==> src/rtl/uart_pkg.sv <==
// ============================================================================
// uart_pkg : shared state encoding, word-length codes and data width for UART RX
// Revision : 1.0
// ============================================================================
`default_nettype none

package uart_pkg;

    localparam int DATA_W = 8;

    typedef enum logic [2:0] {
        ST_IDLE   = 3'd0,
        ST_START  = 3'd1,
        ST_DATA   = 3'd2,
        ST_PARITY = 3'd3,
        ST_STOP   = 3'd4
    } rx_state_e;

    localparam logic [1:0] WLS_5 = 2'b00;
    localparam logic [1:0] WLS_6 = 2'b01;
    localparam logic [1:0] WLS_7 = 2'b10;
    localparam logic [1:0] WLS_8 = 2'b11;

    // Index of the final data bit for a given word-length code.
    function automatic logic [2:0] last_bit_idx(input logic [1:0] wls_code);
        logic [2:0] idx;
        idx = 3'd7;
        case (wls_code)
            WLS_5:   idx = 3'd4;
            WLS_6:   idx = 3'd5;
            WLS_7:   idx = 3'd6;
            WLS_8:   idx = 3'd7;
            default: idx = 3'd7;
        endcase
        return idx;
    endfunction

endpackage

`default_nettype wire

==> src/rtl/uart_sync.sv <==
// ============================================================================
// uart_sync : multi-flop synchroniser for the asynchronous serial line
// Revision  : 1.0
// ============================================================================
`default_nettype none

module uart_sync #(
    parameter int SYNC_STAGES = 2
) (
    input  logic clk,
    input  logic rst_n,
    input  logic rx_in,
    output logic rx_s
);

    logic [SYNC_STAGES-1:0] sync_q;
    logic [SYNC_STAGES-1:0] sync_d;

    always_comb begin
        sync_d = {sync_q[SYNC_STAGES-2:0], rx_in};
    end

    // Flops reset high so an idle line does not look like a start bit.
    always_ff @(posedge clk or negedge rst_n) begin
        if (!rst_n) begin
            sync_q <= '1;
        end else begin
            sync_q <= sync_d;
        end
    end

    assign rx_s = sync_q[SYNC_STAGES-1];

endmodule

`default_nettype wire

==> src/rtl/uart_rx_fsm.sv <==
// ============================================================================
// uart_rx_fsm : UART receive state machine (start/data/parity/stop, break detect)
// Optional parity support when UART_RX_PARITY_EN is defined.   Revision : 1.0
// ============================================================================
`default_nettype none

module uart_rx_fsm
    import uart_pkg::*;
#(
    parameter int SYNC_STAGES = 2
) (
    input  logic              clk,
    input  logic              rst_n,
    input  logic              rx_in,
    input  logic              rx_tick,
    output logic              tick_en,
    output logic              tick_clr,
    input  logic [1:0]        wls,
    input  logic              pen,
    input  logic              eps,
    output logic [DATA_W-1:0] rx_data,
    output logic              rx_valid,
    output logic              parity_err,
    output logic              frame_err,
    output logic              break_det
);

    logic rx_s;

    uart_sync #(.SYNC_STAGES(SYNC_STAGES)) u_sync (
        .clk   (clk),
        .rst_n (rst_n),
        .rx_in (rx_in),
        .rx_s  (rx_s)
    );

    rx_state_e         state_q, state_d;
    logic              rx_prev_q;
    logic [2:0]        bit_cnt_q, bit_cnt_d;
    logic [1:0]        wls_q, wls_d;
    logic [DATA_W-1:0] shift_q, shift_d;
    logic              zero_q, zero_d;
    logic              tick_en_q, tick_en_d;
    logic              tick_clr_q, tick_clr_d;
    logic [DATA_W-1:0] rx_data_q, rx_data_d;
    logic              rx_valid_q, rx_valid_d;
    logic              frame_err_q, frame_err_d;
    logic              break_q, break_d;
    logic              fall;

`ifdef UART_RX_PARITY_EN
    logic pen_q, pen_d, eps_q, eps_d, par_q, par_d, parity_err_q, parity_err_d;
`else
    logic unused_cfg;
    assign unused_cfg = pen ^ eps;
`endif

    // Only a genuine high-to-low transition starts a frame, so a line held
    // low after a framing error cannot retrigger until it has gone high.
    assign fall = rx_prev_q & ~rx_s;

    always_comb begin
        state_d     = state_q;
        bit_cnt_d   = bit_cnt_q;
        wls_d       = wls_q;
        shift_d     = shift_q;
        zero_d      = zero_q;
        tick_clr_d  = 1'b0;
        rx_data_d   = rx_data_q;
        rx_valid_d  = 1'b0;
        frame_err_d = frame_err_q;
        break_d     = break_q;
`ifdef UART_RX_PARITY_EN
        pen_d        = pen_q;
        eps_d        = eps_q;
        par_d        = par_q;
        parity_err_d = parity_err_q;
`endif
        case (state_q)
            ST_IDLE: begin
                if (fall) begin
                    state_d    = ST_START;
                    tick_clr_d = 1'b1;
                    wls_d      = wls;
                    shift_d    = '0;
                    zero_d     = 1'b1;
                    bit_cnt_d  = 3'd0;
`ifdef UART_RX_PARITY_EN
                    pen_d = pen;
                    eps_d = eps;
                    par_d = 1'b0;
`endif
                end
            end
            ST_START: begin
                if (rx_tick) begin
                    state_d = rx_s ? ST_IDLE : ST_DATA;
                end
            end
            ST_DATA: begin
                if (rx_tick) begin
                    shift_d[bit_cnt_q] = rx_s;
                    zero_d             = zero_q & ~rx_s;
                    bit_cnt_d          = bit_cnt_q + 3'd1;
`ifdef UART_RX_PARITY_EN
                    par_d = par_q ^ rx_s;
`endif
                    if (bit_cnt_q == last_bit_idx(wls_q)) begin
`ifdef UART_RX_PARITY_EN
                        state_d = pen_q ? ST_PARITY : ST_STOP;
`else
                        state_d = ST_STOP;
`endif
                    end
                end
            end
`ifdef UART_RX_PARITY_EN
            ST_PARITY: begin
                if (rx_tick) begin
                    par_d   = par_q ^ rx_s;
                    zero_d  = zero_q & ~rx_s;
                    state_d = ST_STOP;
                end
            end
`endif
            ST_STOP: begin
                if (rx_tick) begin
                    rx_valid_d  = 1'b1;
                    rx_data_d   = shift_q;
                    frame_err_d = ~rx_s;
                    break_d     = zero_q & ~rx_s;
`ifdef UART_RX_PARITY_EN
                    // par_q holds data^parity; even wants 0, odd wants 1.
                    parity_err_d = pen_q & (par_q ^ ~eps_q);
`endif
                    state_d = ST_IDLE;
                end
            end
            default: begin
                state_d = ST_IDLE;
            end
        endcase
        tick_en_d = (state_d != ST_IDLE);
    end

    always_ff @(posedge clk or negedge rst_n) begin
        if (!rst_n) begin
            state_q     <= ST_IDLE;
            rx_prev_q   <= 1'b1;
            bit_cnt_q   <= 3'd0;
            wls_q       <= WLS_8;
            shift_q     <= '0;
            zero_q      <= 1'b1;
            tick_en_q   <= 1'b0;
            tick_clr_q  <= 1'b0;
            rx_data_q   <= '0;
            rx_valid_q  <= 1'b0;
            frame_err_q <= 1'b0;
            break_q     <= 1'b0;
        end else begin
            state_q     <= state_d;
            rx_prev_q   <= rx_s;
            bit_cnt_q   <= bit_cnt_d;
            wls_q       <= wls_d;
            shift_q     <= shift_d;
            zero_q      <= zero_d;
            tick_en_q   <= tick_en_d;
            tick_clr_q  <= tick_clr_d;
            rx_data_q   <= rx_data_d;
            rx_valid_q  <= rx_valid_d;
            frame_err_q <= frame_err_d;
            break_q     <= break_d;
        end
    end

`ifdef UART_RX_PARITY_EN
    always_ff @(posedge clk or negedge rst_n) begin
        if (!rst_n) begin
            pen_q        <= 1'b0;
            eps_q        <= 1'b0;
            par_q        <= 1'b0;
            parity_err_q <= 1'b0;
        end else begin
            pen_q        <= pen_d;
            eps_q        <= eps_d;
            par_q        <= par_d;
            parity_err_q <= parity_err_d;
        end
    end
    assign parity_err = parity_err_q;
`else
    assign parity_err = 1'b0;
`endif

    assign tick_en   = tick_en_q;
    assign tick_clr  = tick_clr_q;
    assign rx_data   = rx_data_q;
    assign rx_valid  = rx_valid_q;
    assign frame_err = frame_err_q;
    assign break_det = break_q;

endmodule

`default_nettype wire

==> config.mk <==
export PLATFORM = asap7
export DESIGN_NAME = uart_rx_fsm
export DESIGN_NICKNAME = d
export VERILOG_FILES = /design/src/rtl/uart_pkg.sv /design/src/rtl/uart_sync.sv /design/src/rtl/uart_rx_fsm.sv
export SDC_FILE = /design/constraint.sdc
export NUM_CORES = 1
export LEC_CHECK = 0
export BUFFER_PORTS_ARGS = -buffer_cell BUFx4_ASAP7_75t_R
export CORE_AREA = 1 1 8.7 6.7
export CORNER = BC
export DETAILED_ROUTE_END_ITERATION = 12
export DIE_AREA = 0 0 9.7 7.7
export PLACE_DENSITY = 0.76
export SKIP_CTS_REPAIR_TIMING = 1
export SYNTH_ARGS = -nofsm -noshare
export SYNTH_HDL_FRONTEND = slang
export SYNTH_SLANG_ARGS = --single-unit
==> constraint.sdc <==
# times in ps, capacitances in fF
create_clock -name clk -period 190 [get_ports clk]
set_input_delay 38 -clock clk [delete_from_list [all_inputs] [get_ports clk]]
set_output_delay 38 -clock clk [all_outputs]
set_load 1 [all_outputs]
==> flow_summary.yaml, run 1 <==
sta:
  grt_setup_unrepaired: "no"
  setup_violations: 0
  tightestPinTransition_ps: 61.9
  layout_skew_ps: 3.16
  maxSlewViolCount: 0
  timing.max_slew.rel_slack_pct: 80.7
  final-hold-violation-count: 0
  portion_of_the_clock_cycle_consumed_by_the_worst_path_in_the_final_layout_pct: 92.3
  final.min_clock_period_ps: 175
  maxClockFrequency_ghz: 5.70
  setup_total_negative_slack_ps: 0
global_routing:
  globalRouteTotalUtil_pct: 6.42
  grt-ovfl-total: 0
  globalRoute.busiestLayer: "M2"
  pin_count_of_the_biggest_net_entering_global_routing: 34
  gr_layer_usage_m2_pct: 14.1
  grt_first_pass_wirelength_um: 608
  m3_layer_usage_reported_by_global_route_pct: 12.5
  grtUsagem4_pct: 2.78
  first_global_vias: 1351
power_and_ir_drop:
  switching_power_uw: 259
  leak_uw: 0.0128
  internal-power_uw: 514
  power.share.sequential_pct: 41.3
  power-per-cell-area_mw_per_mm2: 27800
  ir_drop_mv: 7.87
  combinationalPowerShare_pct: 33.0
  power.switching_fraction_pct: 33.5
  power.clock.fraction_pct: 25.7
detailed_routing:
  drcViolationCount: 0
  dr.pass1.iters: 4
  vias_after_detailed_routing: 1450
  wl_um: 357
  antenna_violating_nets_post_route: 0
  detail_route.wl_per_cell_um: 1.46
  drt-initial-drc-count: 40
  drt-vias-per-instance: 5.94
worst_setup_path:
  crit_path_start_kind: "flop"
  critical_path.endpoint_type: "flop"
  worstPathArrival_ps: 199
  worst-path-max-fanout: 8
  required_ps: 213
  worst-setup-path-type: "flop to flop"
synth:
  synth-compound-area-share_pct: 18.5
  synthFlopType: "DFFASRHQNx1_ASAP7_75t_R"
  synth_area_leaders: "DFFASRHQNx1_ASAP7_75t_R, INVx1_ASAP7_75t_R, NAND2x1_ASAP7_75t_R, AO221x1_ASAP7_75t_R, OA21x2_ASAP7_75t_R"
  synthArstFlopShare_pct: 100
  synth-xor-area-share_pct: 1.40
  post_syn_instances: 149
  synth_top_cell_area_share_pct: 54.4
  synth_area_leader_cell: "DFFASRHQNx1_ASAP7_75t_R"
  synthSimpleGateAreaFrac_pct: 15.2
  synthDistinctLibCells: 31
  synthAdderAreaFrac_pct: 0
  synth_seq_area_share_pct: 54.4
  mappedNetlistArea_um2: 23.0
  main_combinational_cell_family_by_area_after_synthesis: "compound AO/OA/AOI/OAI gates"
  synth_seq_cells: 33
  mean_syn_cell_area_um2: 0.154
  yosysWarningCount: 1
place:
  globalplace.congestion: 0.494
  post-dp-hpwl_um: 268
  buffer_ports.inserted: 18
  dpl_cell_area_um2: 26.9
hold_path:
  hold_crit_class: "primary input to flop"
cells_and_area:
  layout.filler_cells: 204
  nets: 211
  multiInputGateArea_um2: 8.06
  area_overhead_vs_synth_pct: 21.1
  final-seq-area_um2: 12.5
  layout-drive-gt1-share_pct: 28.9
  final_design_area_no_fill_um2: 27.8
  n_antenna_cell: 0
clocking:
  cts_tree: "built"
  path_clk_slew_ps: 23
  clock_insertion_delay_at_the_later_pin_of_the_skew_report_ps: 37
  cts_root_buf: "BUFx2_ASAP7_75t_R"
  cts-root-to-sink-buffers: 2
  cts.sinks: 33
  cts_made_buffers: 5
  htree_num_levels: 2
floorplanning:
  io_pins: 22
  num_rows: 20
  fp.coreArea_um2: 41.4
  die_area_um2: 74.7
  die_y_um: 7.70
  initial_utilization_pct: 55.5
  die_width_um: 9.70
run_status:
  run_status: "complete, no violations"
flow_run:
  max_cap_violations: 0
metrics by stage:
| stage | util, % | hold slack (ps) | setup WS, ps | instances | total power (uW) |
|---|---|---|---|---|---|
| 3_3_place_gp | 65.0 | 31.1 | 21.5 | 236 | 574 |
| 4_1_cts | 67.2 | 2.58 | 14.5 | 244 | 776 |
| 3_5_place_dp | 65.0 | 31.2 | 20.9 | 236 | 581 |
| 5_1_grt | 67.2 | 0.512 | 10.6 | 244 | 799 |
| 6_report | 67.2 | 3.36 | 14.6 | 244 | 774 |
| 2_1_floorplan | - | 12.2 | 25.4 | 181 | 518 |
final timing paths:
path | cells past startpoint | startpoint | slack [ps] | end
setup / recovery | 4 | state_q[0]$_DFF_PN0_ | 15 | zero_q$_DFFE_PN1P_
hold / removal | 1 | rx_in | 3 | u_sync.sync_q[0]$_DFF_PN1_
setup reg to reg | 4 | state_q[0]$_DFF_PN0_ | 15 | zero_q$_DFFE_PN1P_
hold reg to reg | 1 | u_sync.sync_q[0]$_DFF_PN1_ | 31 | u_sync.sync_q[1]$_DFF_PN1_
max in group asynchronous | 1 | rst_n | 148 | zero_q$_DFFE_PN1P_
min in group asynchronous | 1 | rst_n | 8 | bit_cnt_q[0]$_DFFE_PN0P_
power groups by stage:
| stage | clock (uW) | combinational, uW | sequential (uW) |
|---|---|---|---|
| 2_1_floorplan | 0 | 192 | 326 |
| 3_3_place_gp | 0 | 249 | 325 |
| 3_5_place_dp | 0 | 254 | 326 |
| 4_1_cts | 200 | 256 | 320 |
| 5_1_grt | 209 | 268 | 323 |
| 6_report | 199 | 255 | 320 |
critical path: stages, from the launching register on:
cell	delay [ps]
DFFASRHQNx1_ASAP7_75t_R	62
NAND2x2_ASAP7_75t_R	15
OR4x1_ASAP7_75t_R	46
AO32x1_ASAP7_75t_R	31
INVx1_ASAP7_75t_R	7
registers in the layout, indices dropped and copies added, names as in the netlist:
register	count
bit_cnt_q	3
rx_prev_q	1
wls_q	2
tick_clr	1
state_q	3
frame_err	1
zero_q	1
rx_valid	1
shift_q	8
rx_data	8
u_sync.sync_q	2
tick_en	1
break_det	1
kinds of logic (layout without fill, tap and decap cells):
logic type	Yosys count	count (layout)
DFF	33	33
buffers and inverters	40	63
xor gates and xnor gates	2	2
and+or+nand+nor	37	37
other	2	34
AOI/OAI and AO/OA	35	35
cells in the mapped netlist, types with 2 or more instances:
library cell and n:
DFFASRHQNx1_ASAP7_75t_R 33, AO21x1_ASAP7_75t_R 4, OR3x1_ASAP7_75t_R 3, AOI211x1_ASAP7_75t_R 4
NAND2x1_ASAP7_75t_R 12, BUFx2_ASAP7_75t_R 3, OAI21x1_ASAP7_75t_R 3, XOR2x2_ASAP7_75t_R 2
NOR2x1_ASAP7_75t_R 4, OA21x2_ASAP7_75t_R 10, AND4x1_ASAP7_75t_R 4, INVx1_ASAP7_75t_R 30
AO221x1_ASAP7_75t_R 7, OA211x2_ASAP7_75t_R 4, OR2x2_ASAP7_75t_R 2, AND2x2_ASAP7_75t_R 4
OR4x1_ASAP7_75t_R 3, AO32x1_ASAP7_75t_R 2, INVx2_ASAP7_75t_R 3
routing by layer:
layer  part of all wire, %  wire length [um]  vias to the layer above
M1                       -                 -                      563
M2                      38               135                      772
M3                      48               172                      102
M4                      11                38                       13
M5                     2.8                10                        0
M6                       0                 0                        0
M7                       0                 0                        -
placed cells by master (no fill, tap or decap), types with 2 or more instances in the layout:
| cell | synthesis | layout |
|---|---|---|
| BUFx4_ASAP7_75t_R | 0 | 18 |
| OR2x2_ASAP7_75t_R | 2 | 2 |
| BUFx12_ASAP7_75t_R | 0 | 2 |
| OA21x2_ASAP7_75t_R | 10 | 10 |
| INVx1_ASAP7_75t_R | 30 | 30 |
| OA211x2_ASAP7_75t_R | 4 | 4 |
| OR3x1_ASAP7_75t_R | 3 | 3 |
| AND2x2_ASAP7_75t_R | 4 | 4 |
| AOI211x1_ASAP7_75t_R | 4 | 4 |
| NOR2x1_ASAP7_75t_R | 4 | 4 |
| AO21x1_ASAP7_75t_R | 4 | 4 |
| INVx2_ASAP7_75t_R | 3 | 3 |
| AO221x1_ASAP7_75t_R | 7 | 7 |
| DFFASRHQNx1_ASAP7_75t_R | 33 | 33 |
| TIEHIx1_ASAP7_75t_R | 1 | 33 |
| OR4x1_ASAP7_75t_R | 3 | 3 |
| AND4x1_ASAP7_75t_R | 4 | 4 |
| OAI21x1_ASAP7_75t_R | 3 | 3 |
| NAND2x1_ASAP7_75t_R | 12 | 12 |
| BUFx3_ASAP7_75t_R | 0 | 2 |
| XOR2x2_ASAP7_75t_R | 2 | 2 |
| AO32x1_ASAP7_75t_R | 2 | 2 |
| BUFx2_ASAP7_75t_R | 3 | 6 |
layout make-up:
type	instances	area share (%)
clock buffers	8	3.25
inverters	35	6.08
multi-input cells	74	29.0
flip-flops and latches	33	44.9
well taps	40	4.19
tie cells	34	5.34
repair buffers	20	7.23
No activity file was read; power rests on OpenSTA's default activity.
==> run 2, diff against run 1 <==
CELL_PAD_IN_SITES_DETAIL_PLACEMENT = 1   (was not set)
CELL_PAD_IN_SITES_GLOBAL_PLACEMENT = 1   (was not set)
CORE_AREA = 1 1 9.5 7.2   (was 1 1 8.7 6.7)
DIE_AREA = 0 0 10.5 8.2   (was 0 0 9.7 7.7)
PLACE_DENSITY = 0.77   (was 0.76)
==> flow_summary.yaml, run 2 (same netlist as run 1, synthesis figures left out) <==
run_status:
  run_status: "complete, no violations"
flow_run:
  max_cap_violations: 0
detailed_routing:
  detail_route.wl_per_cell_um: 1.53
  dr.pass1.iters: 4
  drcViolationCount: 0
  wl_um: 380
  vias_after_detailed_routing: 1437
  antenna_violating_nets_post_route: 0
  drt-initial-drc-count: 39
  drt-vias-per-instance: 5.77
sta:
  setup_total_negative_slack_ps: 0
  final-hold-violation-count: 0
  grt_setup_unrepaired: "no"
  fin_hold_ws_ps: 10.2
  setup_violations: 0
  maxSlewViolCount: 0
  maxClockFrequency_ghz: 5.69
  final.min_clock_period_ps: 176
  portion_of_the_clock_cycle_consumed_by_the_worst_path_in_the_final_layout_pct: 92.5
  tightestPinTransition_ps: 63.4
  layout_skew_ps: 2.91
  timing.max_slew.rel_slack_pct: 80.2
cells_and_area:
  final-seq-area_um2: 12.5
  layout.cells.most_common_list: "DFFASRHQNx1_ASAP7_75t_R, TIEHIx1_ASAP7_75t_R, INVx1_ASAP7_75t_R, BUFx4_ASAP7_75t_R, NAND2x1_ASAP7_75t_R"
  n_antenna_cell: 0
  area_overhead_vs_synth_pct: 22.1
  layout-drive-gt1-share_pct: 29.3
  nets: 212
  multiInputGateArea_um2: 8.06
  layout.filler_cells: 368
  final_cells: 249
clocking:
  cts_made_buffers: 5
  htree_num_levels: 2
  cts.sinks: 33
  cts_tree: "built"
  cts-root-to-sink-buffers: 2
  path_clk_slew_ps: 21
  clock_insertion_delay_at_the_later_pin_of_the_skew_report_ps: 36
  cts_root_buf: "BUFx2_ASAP7_75t_R"
worst_setup_path:
  crit_path_start: "state_q[0]$_DFF_PN0_"
  worstPathArrival_ps: 200
  required_ps: 214
  worstReg2RegStart: "state_q[0]$_DFF_PN0_"
  worst-setup-path-type: "flop to flop"
  crit_path_top_delay_cell: "DFFASRHQNx1_ASAP7_75t_R"
  path_cells: "INVx2 > OR4x2 > INVx6 > AND2x2 > AO21x2"
  crit_path_start_kind: "flop"
  max_stage_delay_ps: 61
  worst-path-max-fanout: 19
  critical_path.endpoint_type: "flop"
global_routing:
  grt-ovfl-total: 0
  first_global_vias: 1467
  grt_first_pass_wirelength_um: 657
  pin_count_of_the_biggest_net_entering_global_routing: 34
  globalRouteTotalUtil_pct: 6.02
power_and_ir_drop:
  ir_drop_mv: 8.40
  leak_uw: 0.0128
  power-per-cell-area_mw_per_mm2: 27700
place:
  dp_cell_count: 240
  buffer_ports.inserted: 18
  post-dp-hpwl_um: 290
  globalplace.congestion: 0.493
hold_path:
  hold_crit_class: "primary input to asynchronous set/reset pin"
floorplanning:
  die_width_um: 10.5
  num_rows: 22
  die_y_um: 8.20
  die_area_um2: 86.1
  io_pins: 22
  initial_utilization_pct: 45.9
  fp.coreArea_um2: 50.0
## run 2: power breakdown
part           total (uW)  switching, uW  internal [uW]
Clock                 202           84.3            118
Sequential            319           44.4            275
Combinational         257            130            127
## run 2: cell type report
class,instances,share of cell area (%)
Tie cell,34,5.30
Clock buffer,8,3.38
Sequential cell,33,44.6
Tap cell,44,4.57
Inverter,35,6.03
Timing Repair Buffer,21,7.43
Multi-Input combinational cell,74,28.7
## run 2: path summary, 6_finish.rpt
check,endpoint,slack [ps],depth (start not counted)
hold reg to reg,u_sync.sync_q[1]$_DFF_PN1_,31,1
hold / removal,tick_clr$_DFF_PN0_,10,1
max in group asynchronous,rx_prev_q$_DFF_PN1_,145,1
setup / recovery,frame_err$_DFFE_PN0P_,14,5
min in group clk,u_sync.sync_q[0]$_DFF_PN1_,15,2
setup reg to reg,frame_err$_DFFE_PN0P_,14,5
## run 2: routing by layer
metal | share of wire, % | wire (um) | track usage [%] | vias to the layer above
M7 | 0 | 0 | 0 | -
M6 | 0 | 0 | 0 | 0
M5 | 2.1 | 8 | 1.64 | 0
M4 | 9.7 | 37 | 2.76 | 13
M3 | 49 | 186 | 11.8 | 63
M2 | 38 | 146 | 13.4 | 796
M1 | - | - | - | 565
## run 2: through the flow
| stage | power (uW) | instance area, um^2 | setup slack (ps) | util (%) |
|---|---|---|---|---|
| 2_1_floorplan | 518 | 24.4 | 25.4 | - |
| 3_3_place_gp | 576 | 27.0 | 21.3 | 54.1 |
| 3_5_place_dp | 583 | 27.0 | 17.5 | 54.1 |
| 4_1_cts | 784 | 28.0 | 13.6 | 55.9 |
| 5_1_grt | 807 | 28.1 | 8.58 | 56.1 |
| 6_report | 778 | 28.1 | 14.2 | 56.1 |
## run 2: worst max-delay path, delay by kind of cell (launching register included)
| family | cells | cell delay [ps] |
|---|---|---|
| AOI/OAI and AO/OA | 1 | 11 |
| DFF | 1 | 61 |
| buffers and inverters | 2 | 29 |
| and+or+nand+nor | 2 | 60 |
==> run 3, diff against run 2 <==
==> constraint.sdc (replaced) <==
# times in ps, capacitances in fF
create_clock -name clk -period 190 [get_ports clk]
set_input_delay 28.5 -clock clk [delete_from_list [all_inputs] [get_ports clk]]
set_output_delay 28.5 -clock clk [all_outputs]
set_load 1 [all_outputs]
==> flow_summary.yaml, run 3 (same netlist as run 1, synthesis figures left out) <==
worst_setup_path:
  worstReg2RegStart: "state_q[0]$_DFF_PN0_"
  reg2reg_setup_slack_ps: 15
  r2r.worst_path.cells: 4
  worst-setup-path-type: "flop to flop"
  max_stage_delay_ps: 62
  crit_path_start_kind: "flop"
  worst-path-max-fanout: 8
  setup.worst_path.end: "zero_q$_DFFE_PN1P_"
  required_ps: 215
  r2r-end: "zero_q$_DFFE_PN1P_"
  critical_path.endpoint_type: "flop"
  path_cells: "NAND2x2 > OR4x1 > AO32x1 > INVx1"
  crit_path_top_delay_cell: "DFFASRHQNx1_ASAP7_75t_R"
  worstPathArrival_ps: 200
  crit_path_start: "state_q[0]$_DFF_PN0_"
clocking:
  clock_insertion_delay_at_the_later_pin_of_the_skew_report_ps: 38
  cts.sinks: 33
  cts-root-to-sink-buffers: 2
  cts_tree: "built"
  cts_root_buf: "BUFx2_ASAP7_75t_R"
  path_clk_slew_ps: 24
  htree_num_levels: 2
  cts_made_buffers: 5
global_routing:
  grt-ovfl-total: 0
  first_global_vias: 1521
  pin_count_of_the_biggest_net_entering_global_routing: 34
  globalRouteTotalUtil_pct: 6.34
  grt_first_pass_wirelength_um: 687
place:
  detailedPlace.worstSlack_ps: 19.0
  post-dp-hpwl_um: 303
  globalplace.congestion: 0.499
  buffer_ports.inserted: 18
cells_and_area:
  final_util_pct: 56.2
  layout.filler_cells: 351
  nets: 213
  layout.cells.most_common_list: "DFFASRHQNx1_ASAP7_75t_R, TIEHIx1_ASAP7_75t_R, INVx1_ASAP7_75t_R, BUFx4_ASAP7_75t_R, NAND2x1_ASAP7_75t_R"
  n_antenna_cell: 0
  layout-drive-gt1-share_pct: 29.6
  area_overhead_vs_synth_pct: 22.3
detailed_routing:
  dr.pass1.iters: 3
  detail_route.wl_per_cell_um: 1.61
  wl_um: 402
  drt-vias-per-instance: 5.94
  drt-initial-drc-count: 39
  drcViolationCount: 0
  wirelength_m2_um: 159
  vias_after_detailed_routing: 1485
  antenna_violating_nets_post_route: 0
  m4RoutedLength_um: 29
  routed-wl-m3_um: 201
power_and_ir_drop:
  leak_uw: 0.0129
  combinationalPowerShare_pct: 33.1
  power.share.sequential_pct: 41.0
  internal-power_uw: 512
  switching_power_uw: 271
  power.clock.fraction_pct: 26.0
  power-per-cell-area_mw_per_mm2: 27800
  power.switching_fraction_pct: 34.6
  power_uw: 783
  ir_drop_mv: 6.31
floorplanning:
  initial_utilization_pct: 45.9
  num_rows: 22
  io_pins: 22
  die_y_um: 8.20
  die_width_um: 10.5
  fp.coreArea_um2: 50.0
  die_area_um2: 86.1
sta:
  final.setup.worst_slack_ps: 15.0
  final.min_clock_period_ps: 175
  tightestPinTransition_ps: 65.0
  setup_violations: 0
  portion_of_the_clock_cycle_consumed_by_the_worst_path_in_the_final_layout_pct: 92.1
  fin_hold_ws_ps: 3.59
  maxSlewViolCount: 0
  maxClockFrequency_ghz: 5.72
  final-hold-violation-count: 0
  layout_skew_ps: 3.03
  grt_setup_unrepaired: "no"
  timing.max_slew.rel_slack_pct: 79.7
  setup_total_negative_slack_ps: 0
flow_run:
  max_cap_violations: 0
hold_path:
  hold_crit_class: "primary input to flop"
run_status:
  run_status: "complete, no violations"
## run 3: cell types whose count changed in the layout (fill, tap and decap cells not counted), sizes merged
cell / before / now
INV: 35 / 36
## run 3: area by class of cell
cell class | instances | area (um^2) | share of cell area (%)
Tie cell | 34 | 1.49 | 5.29
Tap cell | 44 | 1.28 | 4.56
Clock buffer | 7 | 0.831 | 2.96
Timing Repair Buffer | 22 | 2.16 | 7.68
Clock inverter | 1 | 0.0875 | 0.311
Inverter | 35 | 1.69 | 6.02
Sequential cell | 33 | 12.5 | 44.5
Multi-Input combinational cell | 74 | 8.06 | 28.7
## run 3: worst min path at each step
stage                                     startpoint                         end  slack (ps)  cells past startpoint
final                                          rx_in  u_sync.sync_q[0]$_DFF_PN1_           4                      2
after global routing                           rx_in  u_sync.sync_q[0]$_DFF_PN1_         0.4                      2
after CTS                                      rx_in  u_sync.sync_q[0]$_DFF_PN1_          -9                      1
after detailed placement  u_sync.sync_q[0]$_DFF_PN1_  u_sync.sync_q[1]$_DFF_PN1_          32                      1
after global placement    u_sync.sync_q[0]$_DFF_PN1_  u_sync.sync_q[1]$_DFF_PN1_          31                      1
after floorplan                                rst_n         rx_prev_q$_DFF_PN1_           3                      0
## run 3: stage by stage
stage / instances / cell area, um^2
2_1_floorplan: 181 / 24.4
3_3_place_gp: 240 / 27.0
3_5_place_dp: 240 / 27.0
4_1_cts: 248 / 28.0
5_1_grt: 250 / 28.1
6_report: 250 / 28.1
## run 3: per-layer routing
metal | vias up | track usage [%] | share of wire (%)
M3 | 66 | 13.1 | 50
M5 | 0 | 2.39 | 2.7
M2 | 838 | 13.1 | 40
M7 | - | 0 | 0
M1 | 567 | - | -
M4 | 14 | 2.48 | 7.2
M6 | 0 | 0 | 0
## run 3: critical path: cells and delay by family (launching register included)
family                 cells  cell delay (ps)
AO/OA/AOI/OAI              1               31
AND/OR/NAND/NOR            2               61
buffers and inverters      1                7
flip-flops                 1               62
## run 3: power groups by stage
stage,clock network (uW),registers [uW],logic (uW)
floorplan,0,326,192
global placement,0,326,250
detailed placement,0,327,257
CTS,207,320,258
global route,214,323,271
finish,203,321,259
